==> config.mk <==
export PLATFORM = ihp-sg13g2
export DESIGN_NAME = serial_tx
export DESIGN_NICKNAME = d
export VERILOG_FILES = /design/src/rtl/serial_tx.sv
export SDC_FILE = /design/constraint.sdc
export NUM_CORES = 1
export LEC_CHECK = 0
export BUFFER_PORTS_ARGS = -buffer_cell sg13g2_buf_2
export CAP_MARGIN = 20
export CELL_PAD_IN_SITES_DETAIL_PLACEMENT = 1
export CELL_PAD_IN_SITES_GLOBAL_PLACEMENT = 1
export CORE_MARGIN = 17
export CORE_UTILIZATION = 46
export DETAILED_ROUTE_END_ITERATION = 6
export MAX_ROUTING_LAYER = Metal4
export PLACE_DENSITY = 0.88
export SLEW_MARGIN = 20
export SYNTH_ARGS = -nofsm -noshare
export SYNTH_HDL_FRONTEND = slang
export SYNTH_SLANG_ARGS = --single-unit
export TNS_END_PERCENT = 10
==> constraint.sdc <==
create_clock -name C -period 1.14 [get_ports C]
set_input_delay 0.057 -clock C [delete_from_list [all_inputs] [get_ports C]]
set_output_delay 0.057 -clock C [all_outputs]
set_load 0.01 [all_outputs]
==> src/rtl/serial_tx.sv <==
// serial_tx: start/data(LSB first)/stop frame transmitter, each bit held DIV clocks.
// Define SERIAL_TX_PARITY_EN to insert an even-parity bit between the data and the stop bit.
module serial_tx #(
  parameter int WIDTH = 8,
  parameter int DIV = 4
) (
  input  logic             C,
  input  logic             R,
  input  logic [WIDTH-1:0] D,
  input  logic             V,
  output logic             RDY,
  output logic             Q,
  output logic             BSY
);
  localparam int TW = DIV > 1 ? $clog2(DIV) : 1;
  localparam int CW = WIDTH > 1 ? $clog2(WIDTH) : 1;
  localparam logic [2:0] IDLE = 3'd0, START = 3'd1, DATA = 3'd2, STOP = 3'd4;
`ifdef SERIAL_TX_PARITY_EN
  localparam logic [2:0] PARITY = 3'd3;
  logic par;
`endif
  logic [2:0] state;
  logic [WIDTH-1:0] shift;
  logic [CW-1:0] cnt;
  logic [TW-1:0] tmr;
  logic bit_end;
  assign bit_end = tmr == TW'(DIV - 1);
  always_ff @(posedge C or posedge R)
    if (R) begin
      state <= IDLE;
      shift <= '0;
      cnt <= '0;
      tmr <= '0;
      Q <= 1'b1;
      RDY <= 1'b1;
      BSY <= 1'b0;
`ifdef SERIAL_TX_PARITY_EN
      par <= 1'b0;
`endif
    end else if (state == IDLE) begin
      if (V) begin
        shift <= D;
        Q <= 1'b0;
        RDY <= 1'b0;
        BSY <= 1'b1;
        tmr <= '0;
        state <= START;
`ifdef SERIAL_TX_PARITY_EN
        par <= ^D;
`endif
      end
    end else if (!bit_end) begin
      tmr <= tmr + 1'b1;
    end else begin
      tmr <= '0;
      if (state == START) begin
        Q <= shift[0];
        shift <= shift >> 1;
        cnt <= '0;
        state <= DATA;
      end else if (state == DATA && cnt != CW'(WIDTH - 1)) begin
        Q <= shift[0];
        shift <= shift >> 1;
        cnt <= cnt + 1'b1;
      end else if (state == DATA) begin
`ifdef SERIAL_TX_PARITY_EN
        Q <= par;
        state <= PARITY;
`else
        Q <= 1'b1;
        state <= STOP;
`endif
      end
`ifdef SERIAL_TX_PARITY_EN
      else if (state == PARITY) begin
        Q <= 1'b1;
        state <= STOP;
      end
`endif
      else begin
        state <= IDLE;
        RDY <= 1'b1;
        BSY <= 1'b0;
      end
    end
endmodule

After elaboration in Yosys (flattened, before gate mapping)
Index checks and enable logic that the tools add are counted.
{"block": "totals", "regBits": 19, "word_cells": 63, "input_bits": 11, "output_inout_bits": 3}
{"block": "classes", "reduce_logical": 11, "addsub": 2, "bitwise_logic": 1, "muxes": 33, "n_eq_ne": 9}
{"operator": "two-way mux 8 bit", "count": 5}
{"operator": "two-way mux 3 bit", "count": 8}
{"operator": "two-way mux 1 bit", "count": 17}
{"operator": "AND reduction 3 bit", "count": 4}
{"operator": "!= test 2 bit (second input constant)", "count": 4}
{"operator": "two-way mux 2 bit", "count": 3}
{"operator": "!= test 3 bit (second input constant)", "count": 2}
{"operator": "AND reduction 5 bit", "count": 1}
{"operator": "nonzero test 2 bit", "count": 2}
{"operator": "nonzero test 4 bit", "count": 1}
{"operator": "adder 3 x 1 -> 3 bit (second input constant)", "count": 1}
{"operator": "== test 3 x 1 -> 1 bit (second input constant)", "count": 1}
{"operator": "== test 3 x 2 -> 1 bit (second input constant)", "count": 1}
{"operator": "zero test 3 bit", "count": 1}
{"operator": "nonzero test 3 bit", "count": 1}
{"operator": "adder 2 x 1 -> 2 bit (second input constant)", "count": 1}
{"operator": "== test 2 bit (second input constant)", "count": 1}
{"operator": "logical AND 1 bit", "count": 1}
{"operator": "inverter 1 bit", "count": 1}

Depth between registers and ports, before layout
Gate-level depths: netlist of the first run.
{"block": "depth", "word_depth": 6, "ltp_mapped": 6, "depth_no_buf": 4}

Least setup slack after synthesis of the first run
No wires, ideal clock.
{"block": "synth_timing", "kind": "register to register", "startpoint": "register state[0]", "endpoint": "register shift[6]", "setup_time_ns": 0.122, "path_stages_with_launch": 7, "required_ns": 1.018, "path_buffers": 2, "slack_ns": 0.147, "arrival_time_ns": 0.871, "period_less_slack_ns": 0.993, "cell_sequence": "dfrbpq_1 > buf_16 > nor2_2 > nand2b_2 > a221oi_1 > buf_4 > mux2_1"}
{"block": "synth_via", "elab_chain_cells": 4, "elab_cells_between_ends": 11, "classes_between": "3 x eq/ne; 3 x mux; 5 x reduce/logical"}
{"item": "from (decl)", "line_no": "22", "rtl": "logic [2:0] state;"}
{"item": "from (signal assigned)", "line_no": "30", "rtl": "state <= IDLE;"}
{"item": "from (signal assigned)", "line_no": "47", "rtl": "state <= START;"}
{"item": "from (signal assigned)", "line_no": "60", "rtl": "state <= DATA;"}
{"item": "== test 3 x 2 -> 1 bit / == test 3 x 1 -> 1 bit (equally long branches)", "line_no": "61, 56"}
{"item": "logical AND 1 bit / two-way mux 8 bit (equally long branches)", "line_no": "61, 56"}
{"item": "nonzero test 3 bit (no line) / two-way mux 8 bit (equally long branches)"}
{"item": "AND reduction 3 bit (no line) / two-way mux 8 bit (equally long branches)"}
{"item": "to (signal assigned)", "line_no": "58", "rtl": "shift <= shift >> 1;"}
{"item": "to (signal assigned)", "line_no": "63", "rtl": "shift <= shift >> 1;"}
{"item": "to (decl)", "line_no": "23", "rtl": "logic [WIDTH-1:0] shift;"}
Several ways; a longest one is shown, not always the timed one. The select of a mux whose other input is x is not followed.
A chain may end at the register's enable or synchronous reset.

Worst setup path in the final report of the first run
{"block": "layout_timing", "startpoint": "register state[0]", "endpoint": "register shift[4]"}
Same word-level chain as after synthesis.

==> impl_results.md, run 1 <==
* Seq cells post-synth at 19
* Mapped cell area at 0.00190 sq mm
* Status: completed
* Clock Latency Late Sink at 0.18 ns
* DP HPWL at approximately 2.6 mm
* Clk network pwr share at 0.084
* DRT Wirelength at approximately 3.3 mm
* Fin. Hold Viols at 0
* Share of the synthesized area in the top cell type at 0.490
* Crit end category: flop
* Global-route wire length before repair at 5.24 mm
* Full die area at roughly 0.0097 sq mm
* Comb power frac at 0.367
* Routed via count at 793
* Most frequent cells in the layout: buf_2, dfrbpq_1, mux2_1, o21ai_1, inv_1
* All-Layer GR Usage at 0.0723
* Share of cells above drive strength 1 at 0.220
* Synth warnings at 1
* Fmax at between 900 and 1000 MHz
* DRC viols at 0
* Max_cap viols at 0
* Final TNS setup at 0 ns
* Type of the worst setup path: flop to flop
* Static Leak at 114 nW
* Vias in the first global route at 827
* Bufs on Longest Clock Path at 2
* Initial antenna violation count at 0
* Period utilisation layout at 0.922
* TritonCTS clock tree: built
* Post-CTS Setup Bufs at 0
* Fin worst setup slack at 0.0892 ns
* Synth top area cells: dfrbpq_1, mux2_1, o21ai_1, buf_16, nand2_1
* Tapcell Cnt at 0
* ANT cells at 0
* Placeable Area at roughly 0.0039 sq mm
* Tightest Hold Check Type: primary input to flop
* RSZ-0062 raised after global routing: no
* Switch Pwr at 0.000758 W
* Max_slew headroom at 0.913
* Root buf cell: buf_2
* Synthesized Nets at between 100 and 150
* Largest net degree at the start of global routing at 9
* Worst slack, placed at 0.0669 ns
* Clk sinks at 19
* Sw Share at 0.280
* Final ANT Viol Nets at 0
* DR pass1 iterations at 4
* Part of the power in registers at 0.550
* Internal at a little under 0.002 W
* Register area share after synthesis at 0.490
* Initial DRC Count at 42
* TritonCTS Buffers at 5
* Max-fanout violation count at 0
* Drt wl/cell at between 20 and 30 um
* # H-tree levels at 2
* Synth area leader: dfrbpq_1
* Syn_area_per_cell at 18.8 sq um
* Total gr overflow at 0
* Critical Path Fanout Max at 8
* Vias per std cell at 6.45
* Post-CTS Hold Buffers at 0
* Final setup fails at 0
* RD Place Congestion at 0.559
* Layout area overhead at 5.73%
* Initial Util at 0.492
* Layout Nets at between 100 and 150
* Most common cell after layout, fill and taps aside: buf_2
* Yosys cell types at 25
* Critical Path Start Type: flop
* Worst vdd ir at around 7400 uV
* WP data required at 1.22 ns
* Rows at 16
* Worst r2r path cells at 5
* Fillers at 251
* Skew final at between 0.005 and 0.006 ns
* Io pins at 14
* Worst Max-Slew Pin Slew at around 0.22 ns
* Final Critical Period at 1.05 ns
* Die X at 98.3 um
* Clock-pin slew on the worst setup and hold paths at roughly 0.060 ns
* Port Buf Inserts at 13
* Pwr dens at between 1000 and 1500 mW/mm^2
* Gate count of the mapped netlist at about 100
* Die H at 98.3 um
* WHS Path Cells at 3
* Fin. max-slew vios at 0
* WP data arrival at 1.13 ns
[cell type report]
class,instances,area (sq um),share of cell area
flip-flops and latches,19,934,0.465
inverters,9,49.0,0.0244
clock inverters,1,5.44,0.00271
multi-input cells,68,782,0.389
clock buffers,5,45.4,0.0226
repair buffers,21,192,0.0958
[routing by layer]
metal	wire length (um)	share of wire	track usage
Metal5	0	0	-
Metal4	91	0.028	0
Metal3	1280	0.39	0.0747
Metal2	1890	0.58	0.142
[final timing paths]
kind	start	slack, ns	endpoint
worst max-delay path	state[0]	0.09	shift[4]
worst min-delay path	D[7]	0.06	shift[7]
worst max register to register	state[0]	0.09	shift[4]
worst min register to register	cnt[2]	0.31	cnt[2]
max in group asynchronous	R	0.66	state[2]
min in group asynchronous	R	0.24	shift[5]
[repair_timing]
action / 4_1_cts / 5_1_grt
hold endpoints to repair: 0 / 0
gates resized for setup: 0 / 4
setup endpoints to repair: 0 / 7
[metrics by stage]
step / power (W) / instance area, sq um / hold WS (ns) / cells / util
finish: 0.00270 / 2010 / 0.0563 / 123 / 0.520
global route: 0.00287 / 2010 / 0.0542 / 123 / 0.520
CTS: 0.00268 / 1990 / 0.0530 / 123 / 0.516
detailed placement: 0.00246 / 1940 / 0.259 / 117 / 0.503
global placement: 0.00238 / 1940 / 0.250 / 117 / 0.503
floorplan: 0.00238 / 1900 / 0.156 / 101 / -
[flip-flops by register name, summed over array words and instances (netlist names)]
name   flops
shift      8
Q          1
state      3
RDY        1
BSY        1
tmr        2
cnt        3
[power groups by stage]
stage,combinational [W],clock [W],sequential (W)
2_1_floorplan,0.000943,0,0.00143
3_3_place_gp,0.000903,0,0.00148
3_5_place_dp,0.000962,0,0.00149
4_1_cts,0.000965,0.000236,0.00148
5_1_grt,0.00109,0.000263,0.00151
6_report,0.000991,0.000227,0.00149
[synth_stat cells]
library cell  count
a21o_1            3
a21oi_1           4
a221oi_1          1
a22oi_1           2
and2_1            1
and3_1            1
and4_1            1
buf_16            2
buf_2             1
buf_4             1
buf_8             1
dfrbpq_1         19
inv_1             9
mux2_1           15
nand2_1           9
nand2b_1          2
nand2b_2          1
nand3_1           4
nand4_1           3
nor2_1            4
nor2_2            1
nor2b_1           2
nor2b_2           1
nor3_2            1
o21ai_1          12
[logic make-up (layout without fill, tap and decap cells)]
kind of cell           after synthesis  count (layout)  synth area share
AOI/OAI and AO/OA                   22              22             0.116
muxes                               15              15             0.143
buffers and inverters               14              36            0.0984
DFF                                 19              19             0.490
and+or+nand+nor                     31              31             0.153
[worst max-delay path, cell delays in order (launching register included)]
cell      delay (ns)
dfrbpq_2        0.23
buf_1           0.11
nor3_2          0.15
buf_4           0.17
mux2_1          0.18
mux2_1          0.11
(Power assumes the default switching activity.)
==> run 2, diff against run 1 <==
--- a/config.mk
+++ b/config.mk
@@ -10,11 +10,11 @@
 export CELL_PAD_IN_SITES_DETAIL_PLACEMENT = 1
 export CELL_PAD_IN_SITES_GLOBAL_PLACEMENT = 1
 export CORE_MARGIN = 17
-export CORE_UTILIZATION = 46
+export CORE_UTILIZATION = 45
 export DETAILED_ROUTE_END_ITERATION = 6
 export MAX_ROUTING_LAYER = Metal4
-export PLACE_DENSITY = 0.88
-export SLEW_MARGIN = 20
+export PLACE_DENSITY = 0.87
+export SLEW_MARGIN = 25
 export SYNTH_ARGS = -nofsm -noshare
 export SYNTH_HDL_FRONTEND = slang
 export SYNTH_SLANG_ARGS = --single-unit
==> impl_results.md, run 2 (synthesis results as in run 1) <==
* RD Place Congestion at 0.555 (was 0.559)
* DR WL Metal4 at 29 um (was 91 um)
* Post-CTS Setup Bufs at 0 (unchanged)
* Vias per std cell at 6.26 (was 6.45)
* # H-tree levels at 2 (unchanged)
* Total gr overflow at 0 (unchanged)
* Die H at 99.0 um (was 98.3 um)
* Global-route wire length before repair at 5.13 mm (was 5.24 mm)
* ANT cells at 0 (unchanged)
* Part of the power in registers at 0.550 (about the same)
* Clock Latency Late Sink at 0.19 ns (was 0.18 ns)
* Fmax at 936 MHz (was 952 MHz)
* RSZ-0062 raised after global routing: no (unchanged)
* Utilization after layout at 0.515 (was 0.520)
* Type of the worst setup path: flop to flop (unchanged)
* Worst Max-Slew Pin Slew at 0.223 ns (was 0.217 ns)
* Largest register FFs at 8 (unchanged)
* Io pins at 14 (unchanged)
* Routed via count at 770 (was 793)
* R2R Setup Slk at 0.07 ns (was 0.09 ns)
* Tapcell Cnt at 0 (unchanged)
* DR pass1 iterations at 4 (unchanged)
* WP data required at 1.22 ns (about the same)
* Die X at 99.0 um (was 98.3 um)
* Initial antenna violation count at 0 (unchanged)
* WP data arrival at 1.15 ns (was 1.13 ns)
* Skew final at 0.00728 ns (was 0.00573 ns)
* Static Leak at 115 nW (was 114 nW)
* Most frequent cells in the layout: dfrbpq_1, buf_2, mux2_1, o21ai_1, inv_1 (was buf_2, dfrbpq_1, mux2_1, o21ai_1, inv_1)
* Register area at 931 sq um (was 934 sq um)
* Full die area at 0.00980 sq mm (was 0.00966 sq mm)
* All-Layer GR Usage at 0.0707 (was 0.0723)
* Final TNS setup at 0 ns (unchanged)
* Placeable Area at 0.00389 sq mm (was 0.00386 sq mm)
* Post-CTS Hold Buffers at 0 (unchanged)
* Worst vdd ir at 5270 uV (was 7370 uV)
* Fin. max-slew vios at 0 (unchanged)
* Fillers at 266 (was 251)
* Switch Pwr at 0.000750 W (was 0.000758 W)
* Vias in the first global route at 798 (was 827)
* Biggest regs: shift (8), cnt (3), state (3) (unchanged)
* Share of cells above drive strength 1 at 0.195 (was 0.220)
* Max_slew headroom at 0.911 (was 0.913)
* Tightest Hold Check Type: primary input to flop (unchanged)
* Rows at 16 (unchanged)
* Largest Register: shift (unchanged)
* Fin. Hold Viols at 0 (unchanged)
* Comb power frac at 0.366 (was 0.367)
* Largest net degree at the start of global routing at 9 (unchanged)
* DP HPWL at 2.52 mm (was 2.55 mm)
* TritonCTS Buffers at 5 (unchanged)
* Final ANT Viol Nets at 0 (unchanged)
* Critical Path Start Type: flop (unchanged)
* Final setup fails at 0 (unchanged)
* Clock-pin slew on the worst setup and hold paths at 0.06 ns (about the same)
* DRC viols at 0 (unchanged)
* Clk sinks at 19 (unchanged)
* Area of the multi-input gates at 782 sq um (unchanged)
* Critical Path Fanout Max at 8 (unchanged)
* Port Buf Inserts at 13 (unchanged)
* Pwr dens at 1340 mW/mm^2 (was 1350 mW/mm^2)
* TritonCTS clock tree: built (unchanged)
* Final Hold Slack at 0.0338 ns (was 0.0563 ns)
* Initial Util at 0.488 (was 0.492)
* Final Critical Period at 1.07 ns (was 1.05 ns)
* Internal at 0.00194 W (was 0.00195 W)
* Cts repair resizes at 0 (unchanged)
* Status: completed (unchanged)
* Most common cell after layout, fill and taps aside: dfrbpq_1 (was buf_2)
* Layout Cells excl Fill at 123 (unchanged)
* Initial DRC Count at 74 (was 42)
* Layout Nets at 135 (unchanged)
* Crit end category: flop (unchanged)
* Max-fanout violation count at 0 (unchanged)
* DR WL Metal3 at 1.15 mm (was 1.28 mm)
* DRT Wirelength at 3.15 mm (was 3.26 mm)
* Drt wl/cell at 25.6 um (was 26.5 um)
* Sw Share at 0.279 (was 0.280)
* Bufs on Longest Clock Path at 2 (unchanged)
* Max_cap viols at 0 (unchanged)
* Metal2 WL at 1.97 mm (was 1.89 mm)
* Clk network pwr share at 0.085 (was 0.084)
* Period utilisation layout at 0.937 (was 0.922)
* Placed insts at 117 (unchanged)
* Layout area overhead at 5.44% (was 5.73%)
* Root buf cell: buf_2 (unchanged)
run 2: final timing paths:
path / cells after the start / from / endpoint
min reg2reg: 2 / BSY / BSY
max reg2reg: 5 / state[1] / shift[6]
min: 3 / D[7] / shift[7]
max: 5 / state[1] / shift[6]
max in group asynchronous: 3 / R / shift[1]
min in group asynchronous: 2 / R / shift[7]
run 2: worst max-delay path, stage by stage (launching register included):
cell and delay [ns]:
dfrbpq_1 0.27, nor2_2 0.07, nand2b_2 0.11, a221oi_1 0.16
buf_4 0.17, mux2_1 0.17
run 2: area by class of cell:
cell class                      instances  area share
Clock inverter                          1     0.00272
Timing Repair Buffer                   21      0.0951
Clock buffer                            5      0.0226
Multi-Input combinational cell         68       0.390
Inverter                                9      0.0245
Sequential cell                        19       0.465
run 2: per-stage QoR:
stage	setup WS, ns	total power (W)	area, sq um
finish	0.0718	0.00269	2000
detailed placement	0.0710	0.00246	1950
global placement	0.129	0.00239	1950
CTS	0.0524	0.00269	2000
floorplan	0.147	0.00238	1900
global route	0.00492	0.00285	2000
run 2: per-layer routing:
layer,vias up,GRT usage,part of all wire
Metal2,349,0.155,0.63
Metal3,10,0.0606,0.36
Metal4,0,0,0.0092
Metal5,-,-,0
Metal1,411,-,-
run 2: power groups by stage:
stage / sequential (W) / clock (W) / combinational (W)
after CTS: 0.00148 / 0.000239 / 0.000972
after floorplan: 0.00143 / 0 / 0.000943
after global placement: 0.00147 / 0 / 0.000918
after global routing: 0.00151 / 0.000266 / 0.00108
after detailed placement: 0.00149 / 0 / 0.000968
final: 0.00148 / 0.000228 / 0.000983
==> run 3, diff against run 2 <==
--- a/config.mk
+++ b/config.mk
@@ -7,13 +7,13 @@
 export LEC_CHECK = 0
 export BUFFER_PORTS_ARGS = -buffer_cell sg13g2_buf_2
 export CAP_MARGIN = 20
-export CELL_PAD_IN_SITES_DETAIL_PLACEMENT = 1
-export CELL_PAD_IN_SITES_GLOBAL_PLACEMENT = 1
+export CELL_PAD_IN_SITES_DETAIL_PLACEMENT = 0
+export CELL_PAD_IN_SITES_GLOBAL_PLACEMENT = 2
 export CORE_MARGIN = 17
-export CORE_UTILIZATION = 45
+export CORE_UTILIZATION = 39
 export DETAILED_ROUTE_END_ITERATION = 6
 export MAX_ROUTING_LAYER = Metal4
-export PLACE_DENSITY = 0.87
+export PLACE_DENSITY = 0.88
 export SLEW_MARGIN = 25
 export SYNTH_ARGS = -nofsm -noshare
 export SYNTH_HDL_FRONTEND = slang
==> impl_results.md, run 3 (synthesis results as in run 1) <==
* Status: completed (unchanged)
* DRC viols at 0 (unchanged)
* DP HPWL at 2.16 mm (was 2.52 mm)
* Worst Path Buf+Inv at 1 (unchanged)
* Final setup fails at 0 (unchanged)
* Worst vdd ir at 8290 uV (was 5270 uV)
* ANT cells at 0 (unchanged)
* Fin. Hold Viols at 0 (unchanged)
* Routed via count at 726 (was 770)
* Tightest Hold Check Type: primary input to flop (unchanged)
* Worst slack, placed at 0.0953 ns (was 0.0710 ns)
* Fmax at 942 MHz (was 936 MHz)
* Bufs on Longest Clock Path at 2 (unchanged)
* Root buf cell: buf_2 (unchanged)
* Placeable Area at 0.00444 sq mm (was 0.00389 sq mm)
* Share of cells above drive strength 1 at 0.203 (was 0.195)
* Fin. max-slew vios at 0 (unchanged)
* Max-fanout violation count at 0 (unchanged)
* Full die area at 0.0108 sq mm (was 0.00980 sq mm)
* WP data arrival at 1.14 ns (was 1.15 ns)
* Global-route wire length before repair at 4.63 mm (was 5.13 mm)
* Final Hold Slack at 0.0295 ns (was 0.0338 ns)
* Total gr overflow at 0 (unchanged)
* Largest Register: shift (unchanged)
* Clock Latency Late Sink at 0.19 ns (about the same)
* Slowest stage delay, CP at 0.26 ns (was 0.27 ns)
* Max_slew headroom at 0.909 (was 0.911)
* Vias per std cell at 5.90 (was 6.26)
* Worst Max-Slew Pin Slew at 0.227 ns (was 0.223 ns)
* Initial DRC Count at 26 (was 74)
* Vias in the first global route at 787 (was 798)
* # H-tree levels at 2 (unchanged)
* Rows at 17 (was 16)
* Critical Path Fanout Max at 8 (unchanged)
* Static Leak at 162 nW (was 115 nW)
* WP data required at 1.22 ns (about the same)
* Crit end category: flop (unchanged)
* Biggest regs: shift (8), cnt (3), state (3) (unchanged)
* R2R Setup Slk at 0.08 ns (was 0.07 ns)
* Port Buf Inserts at 13 (unchanged)
* CP max stage cell: dfrbpq_1 (unchanged)
* Io pins at 14 (unchanged)
* Fin worst setup slack at 0.0790 ns (was 0.0718 ns)
* Initial Util at 0.428 (was 0.488)
* DR pass1 iterations at 4 (unchanged)
* Largest net degree at the start of global routing at 9 (unchanged)
* Period utilisation layout at 0.931 (was 0.937)
* Post-CTS Hold Buffers at 0 (unchanged)
* Initial antenna violation count at 0 (unchanged)
* Most common cell after layout, fill and taps aside: buf_2 (was dfrbpq_1)
* Die H at 104 um (was 99.0 um)
* Die X at 104 um (was 99.0 um)
* Most frequent cells in the layout: buf_2, dfrbpq_1, mux2_1, o21ai_1, inv_1 (was dfrbpq_1, buf_2, mux2_1, o21ai_1, inv_1)
* Final ANT Viol Nets at 0 (unchanged)
* Final Critical Period at 1.06 ns (was 1.07 ns)
* Clock-pin slew on the worst setup and hold paths at 0.06 ns (about the same)
* RSZ-0062 raised after global routing: no (unchanged)
* CP cell instances: nor2_2 -> nand2b_2 -> a221oi_1 -> buf_2 -> mux2_1 (was nor2_2 -> nand2b_2 -> a221oi_1 -> buf_4 -> mux2_1)
* Post-CTS Setup Bufs at 0 (unchanged)
* Layout area overhead at 4.97% (was 5.44%)
* RD Place Congestion at 0.575 (was 0.555)
* Final TNS setup at 0 ns (unchanged)
* Drt wl/cell at 22.6 um (was 25.6 um)
* Clk sinks at 19 (unchanged)
* Layout Nets at 135 (unchanged)
* Crit-path leading delay family: flip-flops (unchanged)
* TritonCTS Buffers at 5 (unchanged)
* Cts repair resizes at 0 (unchanged)
* Critical Path Start Type: flop (unchanged)
* Max_cap viols at 0 (unchanged)
* Type of the worst setup path: flop to flop (unchanged)
* Tapcell Cnt at 0 (unchanged)
* DRT Wirelength at 2.78 mm (was 3.15 mm)
* Pwr Total at 0.00263 W (was 0.00269 W)
* All-Layer GR Usage at 0.0549 (was 0.0707)
* TritonCTS clock tree: built (unchanged)
* Pwr dens at 1320 mW/mm^2 (was 1340 mW/mm^2)
* Largest register FFs at 8 (unchanged)
* Skew final at 0.00511 ns (was 0.00728 ns)
==> run 3: layout make-up <==
| cell class | instances | area [sq um] |
|---|---|---|
| Fill cell | 269 | 2450 |
| Sequential cell | 19 | 931 |
| Multi-Input combinational cell | 68 | 782 |
| Timing Repair Buffer | 21 | 181 |
| Inverter | 9 | 49.0 |
| Clock buffer | 5 | 45.4 |
| Clock inverter | 1 | 5.44 |
==> run 3: power by group <==
| group | internal [W] | switching (W) |
|---|---|---|
| Clock | 0.0000897 | 0.000138 |
| Sequential | 0.00132 | 0.000149 |
| Combinational | 0.000515 | 0.000423 |
| Total | 0.00192 | 0.000710 |
==> run 3: worst paths after layout <==
| check | endpoint | startpoint | cells past startpoint |
|---|---|---|---|
| worst max-delay path | shift[3] | state[1] | 5 |
| worst min-delay path | shift[7] | D[7] | 3 |
| worst max register to register | shift[3] | state[1] | 5 |
| worst min register to register | BSY | BSY | 2 |
| max in group asynchronous | BSY | R | 3 |
| min in group asynchronous | shift[7] | R | 2 |
==> run 3: stage by stage <==
stage | util | area, sq um | cells
2_1_floorplan | - | 1900 | 101
3_5_place_dp | 0.438 | 1940 | 117
4_1_cts | 0.449 | 1990 | 123
3_3_place_gp | 0.438 | 1940 | 117
6_report | 0.449 | 1990 | 123
5_1_grt | 0.449 | 1990 | 123
==> run 3: tightest hold or removal path: cells and delay by family <==
| family | cells | cell delay, ns |
|---|---|---|
| AOI/OAI and AO/OA | 1 | 0.04 |
| buffers and inverters | 1 | 0.06 |
| and+or+nand+nor | 1 | 0.04 |
==> run 3: per-layer routing <==
metal	vias up	global-route usage	routed length, um
Metal1	408	-	-
Metal2	308	0.0978	1580
Metal3	10	0.0639	1180
Metal4	0	0	24
Metal5	-	-	0
